### src/rtl/easyaxi_wr_slv.sv
// AXI write slave backed by a small word-addressed memory.
// Accepts one AW burst at a time, writes the W beats with byte strobes into
// memory, then answers with a single B response (OKAY or SLVERR).
//
// Handshake rule used on every channel: a transfer happens at the rising
// clock edge where both valid and ready are high. Ready/valid driven by this
// block depend only on the FSM state (and enable for AW), never on the
// partner's valid, so no combinational loop exists through the block.
module easyaxi_wr_slv #(
  parameter int ID_W   = 4,
  parameter int ADDR_W = 32,
  parameter int DATA_W = 32,
  parameter int LEN_W  = 8,
  parameter int DEPTH  = 16
) (
  input  logic                       clk,
  input  logic                       rst,
  input  logic                       enable,
  input  logic                       axi_slv_awvalid,
  output logic                       axi_slv_awready,
  input  logic [ID_W-1:0]            axi_slv_awid,
  input  logic [ADDR_W-1:0]          axi_slv_awaddr,
  input  logic [LEN_W-1:0]           axi_slv_awlen,
  input  logic [2:0]                 axi_slv_awsize,
  input  logic [1:0]                 axi_slv_awburst,
  input  logic                       axi_slv_wvalid,
  output logic                       axi_slv_wready,
  input  logic [DATA_W-1:0]          axi_slv_wdata,
  input  logic [DATA_W/8-1:0]        axi_slv_wstrb,
  input  logic                       axi_slv_wlast,
  output logic                       axi_slv_bvalid,
  input  logic                       axi_slv_bready,
  output logic [ID_W-1:0]            axi_slv_bid,
  output logic [1:0]                 axi_slv_bresp,
  input  logic [$clog2(DEPTH)-1:0]   dbg_idx,
  output logic [DATA_W-1:0]          dbg_rdata
);

  localparam int NB = DATA_W / 8;
  localparam int SB = $clog2(NB);
  localparam int IW = $clog2(DEPTH);
  localparam logic [ADDR_W:0] MEM_BYTES = (ADDR_W + 1)'(DEPTH * NB);

  typedef enum logic [1:0] {
    IDLE = 2'd0,
    DATA = 2'd1,
    RESP = 2'd2
  } state_t;

  // state_q is the FSM state; probe it hierarchically when debugging.
  state_t              state_q, state_d;
  logic [ID_W-1:0]     id_q, id_d;
  logic [ADDR_W-1:0]   addr_q, addr_d;
  logic [LEN_W-1:0]    len_q, len_d;
  logic [2:0]          size_q, size_d;
  logic [1:0]          burst_q, burst_d;
  logic                err_q, err_d;
  // One bit wider than awlen so a 256-beat burst never wraps the count.
  logic [LEN_W:0]      cnt_q, cnt_d;

  logic [DATA_W-1:0]   mem [DEPTH];

  logic                aw_hs, w_hs;
  logic                bad_burst, bad_size, out_of_range, last_beat;
  logic                beat_drop, beat_err;
  logic [IW-1:0]       mem_idx;
  logic [ADDR_W-1:0]   addr_step;

  assign axi_slv_awready = (state_q == IDLE) && enable;
  assign axi_slv_wready  = (state_q == DATA);
  assign axi_slv_bvalid  = (state_q == RESP);
  assign axi_slv_bid     = id_q;
  assign axi_slv_bresp   = ((state_q == RESP) && err_q) ? 2'b10 : 2'b00;
  assign dbg_rdata       = mem[dbg_idx];

  assign aw_hs = axi_slv_awvalid && axi_slv_awready;
  assign w_hs  = axi_slv_wvalid && axi_slv_wready;

  // WRAP and the reserved encoding both have burst[1] set.
  assign bad_burst    = burst_q[1];
  assign bad_size     = size_q > 3'(SB);
  assign out_of_range = {1'b0, addr_q} >= MEM_BYTES;
  assign last_beat    = (cnt_q == {1'b0, len_q});
  assign beat_drop    = bad_burst || bad_size || out_of_range;
  // A misplaced or missing wlast is flagged but does not change the beat count.
  assign beat_err     = beat_drop || (axi_slv_wlast != last_beat);
  assign mem_idx      = addr_q[IW+SB-1:SB];
  assign addr_step    = ADDR_W'(1) << size_q;

  // Next-state and captured-field update for the AW/W/B sequence.
  always_comb begin
    state_d = state_q;
    id_d    = id_q;
    addr_d  = addr_q;
    len_d   = len_q;
    size_d  = size_q;
    burst_d = burst_q;
    err_d   = err_q;
    cnt_d   = cnt_q;
    case (state_q)
      IDLE: begin
        if (aw_hs) begin
          id_d    = axi_slv_awid;
          addr_d  = axi_slv_awaddr;
          len_d   = axi_slv_awlen;
          size_d  = axi_slv_awsize;
          burst_d = axi_slv_awburst;
          err_d   = 1'b0;
          cnt_d   = '0;
          state_d = DATA;
        end
      end
      DATA: begin
        if (w_hs) begin
          cnt_d = cnt_q + 1'b1;
          err_d = err_q || beat_err;
          if (burst_q == 2'b01) begin
            addr_d = addr_q + addr_step;
          end
          if (last_beat) begin
            state_d = RESP;
          end
        end
      end
      RESP: begin
        if (axi_slv_bready) begin
          state_d = IDLE;
        end
      end
      default: state_d = IDLE;
    endcase
  end

  // Control and captured-field registers with synchronous reset.
  always_ff @(posedge clk) begin
    if (rst) begin
      state_q <= IDLE;
      id_q    <= '0;
      addr_q  <= '0;
      len_q   <= '0;
      size_q  <= '0;
      burst_q <= '0;
      err_q   <= 1'b0;
      cnt_q   <= '0;
    end else begin
      state_q <= state_d;
      id_q    <= id_d;
      addr_q  <= addr_d;
      len_q   <= len_d;
      size_q  <= size_d;
      burst_q <= burst_d;
      err_q   <= err_d;
      cnt_q   <= cnt_d;
    end
  end

  // Strobed byte-lane writes; memory contents survive reset on purpose.
  always_ff @(posedge clk) begin
    if (w_hs && !beat_drop) begin
      for (int b = 0; b < NB; b++) begin
        if (axi_slv_wstrb[b]) begin
          mem[mem_idx][8*b +: 8] <= axi_slv_wdata[8*b +: 8];
        end
      end
    end
  end

endmodule
### config.mk
export PLATFORM = asap7
export DESIGN_NAME = easyaxi_wr_slv
export DESIGN_NICKNAME = d
export VERILOG_FILES = /design/src/rtl/easyaxi_wr_slv.sv
export SDC_FILE = /design/constraint.sdc
export NUM_CORES = 1
export LEC_CHECK = 0
export ABC_AREA = 1
export BUFFER_PORTS_ARGS = -buffer_cell BUFx3_ASAP7_75t_R
export CAP_MARGIN = 0
export CORE_MARGIN = 1.5
export CORE_UTILIZATION = 39
export CORNER = BC
export CTS_BUF_LIST = BUFx16f_ASAP7_75t_R
export DETAILED_ROUTE_END_ITERATION = 8
export SETUP_SLACK_MARGIN = 5.0
export SYNTH_ARGS = -nofsm -noshare
export SYNTH_HDL_FRONTEND = slang
export SYNTH_SLANG_ARGS = --single-unit
### constraint.sdc
# times in ps, capacitances in fF
create_clock -name clk -period 440 [get_ports clk]
set_clock_uncertainty 5 [all_clocks]
set_input_delay 22 -clock clk [delete_from_list [all_inputs] [get_ports clk]]
set_output_delay 22 -clock clk [all_outputs]
set_load 1 [all_outputs]
**Yosys cells after proc, flatten, opt, wreduce, memory -nomap -nowiden**

Memories as Yosys holds them, arrays and structs flattened.
Index checks and enable logic that the tools add are counted.

- Register bits after elaboration: 61
- Bits in writable memories: 512
- Input port bits: 96
- Logic and storage cells: 68
- Memories kept: 1

- Add/subtract/negate cells: 2
- Magnitude comparators: 2
- Eq/ne operators: 10
- Shifts and indexed selects: 1
- Muxes and demuxes: 28
- Reductions and logical operators: 16

Memory list:

| name | depth | bits a word | read ports | clocked after memory_dff | write ports | RTL line | RTL |
|---|---|---|---|---|---|---|---|
| mem | 16 | 32 | 1 | 0 | 1 | 61 | `logic [DATA_W-1:0] mem [DEPTH];` |

Operators with widths:

| cell | count |
|---|---|
| $mux W32 | 3 |
| $pmux W32 S2 | 1 |
| $add A32 B32 Y32 | 1 |
| $ge A32 B7 Y1 const B | 1 |
| $shl A1 B3 Y32 const A | 1 |
| $mux W9 | 2 |
| $pmux W9 S2 | 1 |
| $mux W1 | 14 |
| $mux W2 | 5 |
| $add A9 B1 Y9 const B | 1 |
| $eq A9 B8 Y1 | 1 |
| $ne A2 B1 Y1 const B | 4 |
| $reduce_and A4 Y1 | 2 |
| $pmux W2 S3 | 1 |
| $logic_and A1 B1 Y1 | 5 |
| $eq A2 B1 Y1 const B | 2 |
| $logic_or A1 B1 Y1 | 4 |
| $gt A3 B2 Y1 const B | 1 |
| $reduce_and A3 Y1 | 1 |
| $eq A2 B2 Y1 const B | 1 |
| $logic_not A2 Y1 | 1 |
| $ne A2 B2 Y1 const B | 1 |
| $pmux W1 S2 | 1 |
| $reduce_and A2 Y1 | 1 |
| other kinds (3) | 3 |

**Logic depth before layout (Yosys ltp)**

- Word-level depth: 7
- Gate-level depth with buffers: 15
- Depth with buffers taken out: 14

**Worst setup path after synthesis**

No wires, ideal clock.

- Path type: reg-to-reg
- Start point: reg size_q[1]
- End point: reg addr_q[25]
- Library setup time: 13.9 ps
- Arrival time: 265.8 ps
- Required time: 421.1 ps
- Setup slack: 155.4 ps
- Cell stages (with the launch flop): 13
- Clock period less this slack: 284.6 ps
- Cell sequence: DFFHQNx1 -> INVx2 -> NOR2x1 -> NAND2x1 -> FAx1 -> INVx1 -> NOR3x1 -> OAI21x1 -> OAI21x1 -> NAND2x1 -> XOR2x2 -> AO21x1 -> AOI21x1

- Cells in the longest elaborated chain, start to end: 5

Ends and longest elaborated chain:

| what | RTL line | RTL |
|---|---|---|
| start: declaration | 55 | `logic [2:0] size_q, size_d;` |
| start signal: assignment | 150 | `size_q <= size_d;` |
| $shl A1 B3 Y32 | 88 | `assign addr_step = ADDR_W'(1) << size_q;` |
| $add A32 B32 Y32 | 118 | `addr_d = addr_q + addr_step;` |
| $mux W32 | 117 | `if (burst_q == 2'b01) begin` |
| $mux W32 | 114 | `if (w_hs) begin` |
| $pmux W32 S2 | 100 | `case (state_q)` |
| end signal: assignment | 148 | `addr_q <= addr_d;` |
| end: declaration | 53 | `logic [ADDR_W-1:0] addr_q, addr_d;` |

Every way passes these cells. The select of a mux whose other input is x is not followed.
A chain may end at the register's enable or synchronous reset.

**Worst setup path after layout**

- Start point: reg size_q[2]
- End point: mem mem[7][24]

- Cells in the longest elaborated chain, start to end: 7

Ends and longest elaborated chain:

| what | RTL line | RTL |
|---|---|---|
| $gt A3 B2 Y1 | 81 | `assign bad_size = size_q > 3'(SB);` |
| $logic_or A1 B1 Y1 (2 in a row) | 84 | `assign beat_drop = bad_burst \|\| bad_size \|\| out_of_range;` |
| $logic_not A1 Y1 | 159 | `if (w_hs && !beat_drop) begin` |
| $logic_and A1 B1 Y1 | 159 |  |
| $mux W1 | 159 |  |
| $mux W1 (not written as such) | 162 | `mem[mem_idx][8*b +: 8] <= axi_slv_wdata[8*b +: 8];` |
| end: declaration | 61 |  |

Every way passes these cells.

==> results.txt <==
HPWL Detailed - 7.08 mm
main combinational cell family by area after synthesis - compound AO/OA/AOI/OAI gates
fraction of layout cells with a size suffix above 1 - 0.168
Mapped Area - 461 um^2
largest net degree at the start of global routing - 221
Overall Power - 4.29 mW
grt ovf - 0
I/O pin cnt - 137
CTS H-tree depth - 2
die width - 37.4 um
CTS tree - done
RSZ-0062 raised after global routing - no
Critical Path AT - 439 ps
asr flop ratio synth - 0
WL/cell - 2.71 um
total CTS buffers - 34
Placer Congestion - 0.556
Clk Latency, worst-skew pair - 66 ps
Adder-Cell Fraction of Synth Area - 0.000443
Post-Syn Area per Cell - 0.122 um^2
post-synthesis sequential area ratio - 0.362
Cells after Synth - 3773
DIE AREA - 0.00140 mm^2
Pleak - 312 nW
CTS Sinks - 573
Critical Path Source Type - flop
Warnings, synthesis - 1
status - finished, final reports clean
core area - 0.00117 mm^2
DRT Pass-1 Iters - 4
Pwr per Cell Area - 8680 mW/mm^2
fin crit share - 0.878
hold crit path type - in2reg
Routed Antenna Nets - 0
Peak Freq - 2590 MHz
most frequent cells in the layout - OAI21x1 (1075), INVx1 (642), DFFHQNx1 (573)
Setup violations, final - 0
Inserted Diodes - 0
peak supply drop - 3720 uV
worst-path maximum fanout - 101
Compound-Gate Fraction of Synth Area - 0.424
vias per cell - 7.82
first-pass GRT wire length - 17.0 mm
total track usage - 0.0967
min Tclk post-route - 386 ps
Final Cell Area - 494 um^2
CP Data Required Time - 493 ps
Max transition margin - 0.0447
Slew Limit Fails - 0
final hold vios - 0
Setup TNS - 0 ps
port bufs - 135
root buf cell - BUFx16f
Netlist cell types - 39
initial core utilization - 0.395
syn nets - 3870
register area - 167 um^2
critical path class - reg2reg
row count - 126
flops & latches, synth - 573
DR iter-0 viols - 747
Max Cap Viol - 0
vias in the first global route - 29000
fill cell count - 5844
Primary FF master, synth - DFFHQNx1
Vias - 33300
Post-CTS Repair Setup Buffers - 0
Worst Max-Slew Pin Slew - 306 ps
die span in y - 37.4 um
endpoint class of the critical path - flop
Placed Area - 466 um^2
Clock transition at path regs - 17 ps
simple logic cell fraction of the synthesized area - 0.0962
final WL - 11.5 mm
XOR/XNOR share of the synthesized area - 0.00629
DRC viols - 0
Final nets - 4019
area occupied by multi-input gates - 243 um^2
clk buf depth - 3
hold slack - 9.61 ps
commonest non-fill, non-tap cell in the layout - OAI21x1
Layout area overhead - 7.13%
-- repair_timing --
| action | 4_1_cts | 5_1_grt |
|---|---|---|
| endpoints found under the hold margin | 65 | 0 |
| hold buffers | 192 | 0 |
| setup endpoints to repair | 0 | 0 |
| resized for setup | 0 | 0 |
-- layer usage --
metal,up-vias,track usage,routed length [um]
M1,12800,-,-
M2,18900,0.237,4770
M3,1526,0.196,5570
M4,138,0.0221,988
M5,0,0.0130,207
M6,0,0,0
M7,-,0,0
-- registers in the layout, summed over array words and instances, names as in the netlist --
register,count
addr_q,32
axi_slv_bid,4
burst_q,2
cnt_q,9
err_q,1
len_q,8
mem,512
size_q,3
state_q,2
-- cells in the mapped netlist (2+ instances only) --
library cell	count	area, um^2
OAI21x1	1075	125
INVx1	643	28.1
DFFHQNx1	573	167
AO21x1	493	43.1
NAND2x1	181	15.8
BUFx2	173	12.6
NOR2x1	104	9.10
OA21x2	95	9.70
AND3x1	66	5.77
BUFx3	64	5.60
NAND2x2	46	6.71
AOI21x1	45	5.25
AO221x1	38	5.54
AND2x2	36	3.15
AO22x1	29	3.81
BUFx4f	26	3.03
OA211x2	15	1.75
XOR2x2	11	1.76
AND4x1	8	0.816
NOR3x1	6	0.962
XNOR2x2	6	0.962
INVx3	5	0.365
AND5x1	4	0.467
BUFx12f	4	1.05
OR2x2	4	0.350
OR4x1	4	0.408
AO32x1	3	0.350
BUFx6f	2	0.292
INVx2	2	0.117
NAND3x1	2	0.321
OR5x1	2	0.233
-- power breakdown --
group          internal, mW  total, mW  switching (mW)
Combinational         0.272      0.678           0.406
Sequential             2.02       2.05          0.0328
Clock                 0.791       1.56           0.768
Total                  3.08       4.29            1.21
-- worst paths after layout --
kind	cells after the start	from	endpoint	slack, ps
worst max-delay path	8	size_q[2]$_SDFFE_PP0P_	mem[7][24]$_DFFE_PP_	54
worst min-delay path	5	axi_slv_awaddr[2]	addr_q[2]$_SDFFE_PP0P_	10
worst max register to register	8	size_q[2]$_SDFFE_PP0P_	mem[7][24]$_DFFE_PP_	54
worst min register to register	1	err_q$_SDFFE_PP0P_	err_q$_SDFFE_PP0P_	32
-- cell families after synthesis --
logic type | Yosys count
other | 1
AO/OA/AOI/OAI | 1796
adder cells (fa/ha/maj) | 1
XOR/XNOR | 18
AND/OR/NAND/NOR | 465
flip-flops | 573
buffers and inverters | 919
-- area by class of cell --
class / count / share of cell area
multi-input cells: 2280 / 0.492
flip-flops and latches: 573 / 0.338
repair buffers: 382 / 0.0658
inverters: 650 / 0.0580
clock buffers: 37 / 0.0240
well taps: 316 / 0.0186
clock inverters: 21 / 0.00369
tie cells: 1 / 0.0000885
-- worst max-delay path: stages, from the launching register on --
cell and delay (ps):
DFFHQNx1 70, INVx3 19, OR5x1 37, NOR3x1 12
AND4x2 44, NAND2x2 16, BUFx6f 30, OAI21x1 37
OAI21x1 13
-- through the flow --
stage | util | setup WS (ps) | std cells
floorplan | - | 155 | 3773
global placement | 0.399 | 102 | 4009
detailed placement | 0.399 | 98.9 | 4009
CTS | 0.423 | 89.4 | 4259
global route | 0.423 | 64.1 | 4260
finish | 0.423 | 53.6 | 4260
Power figures use the tool's default switching activity.
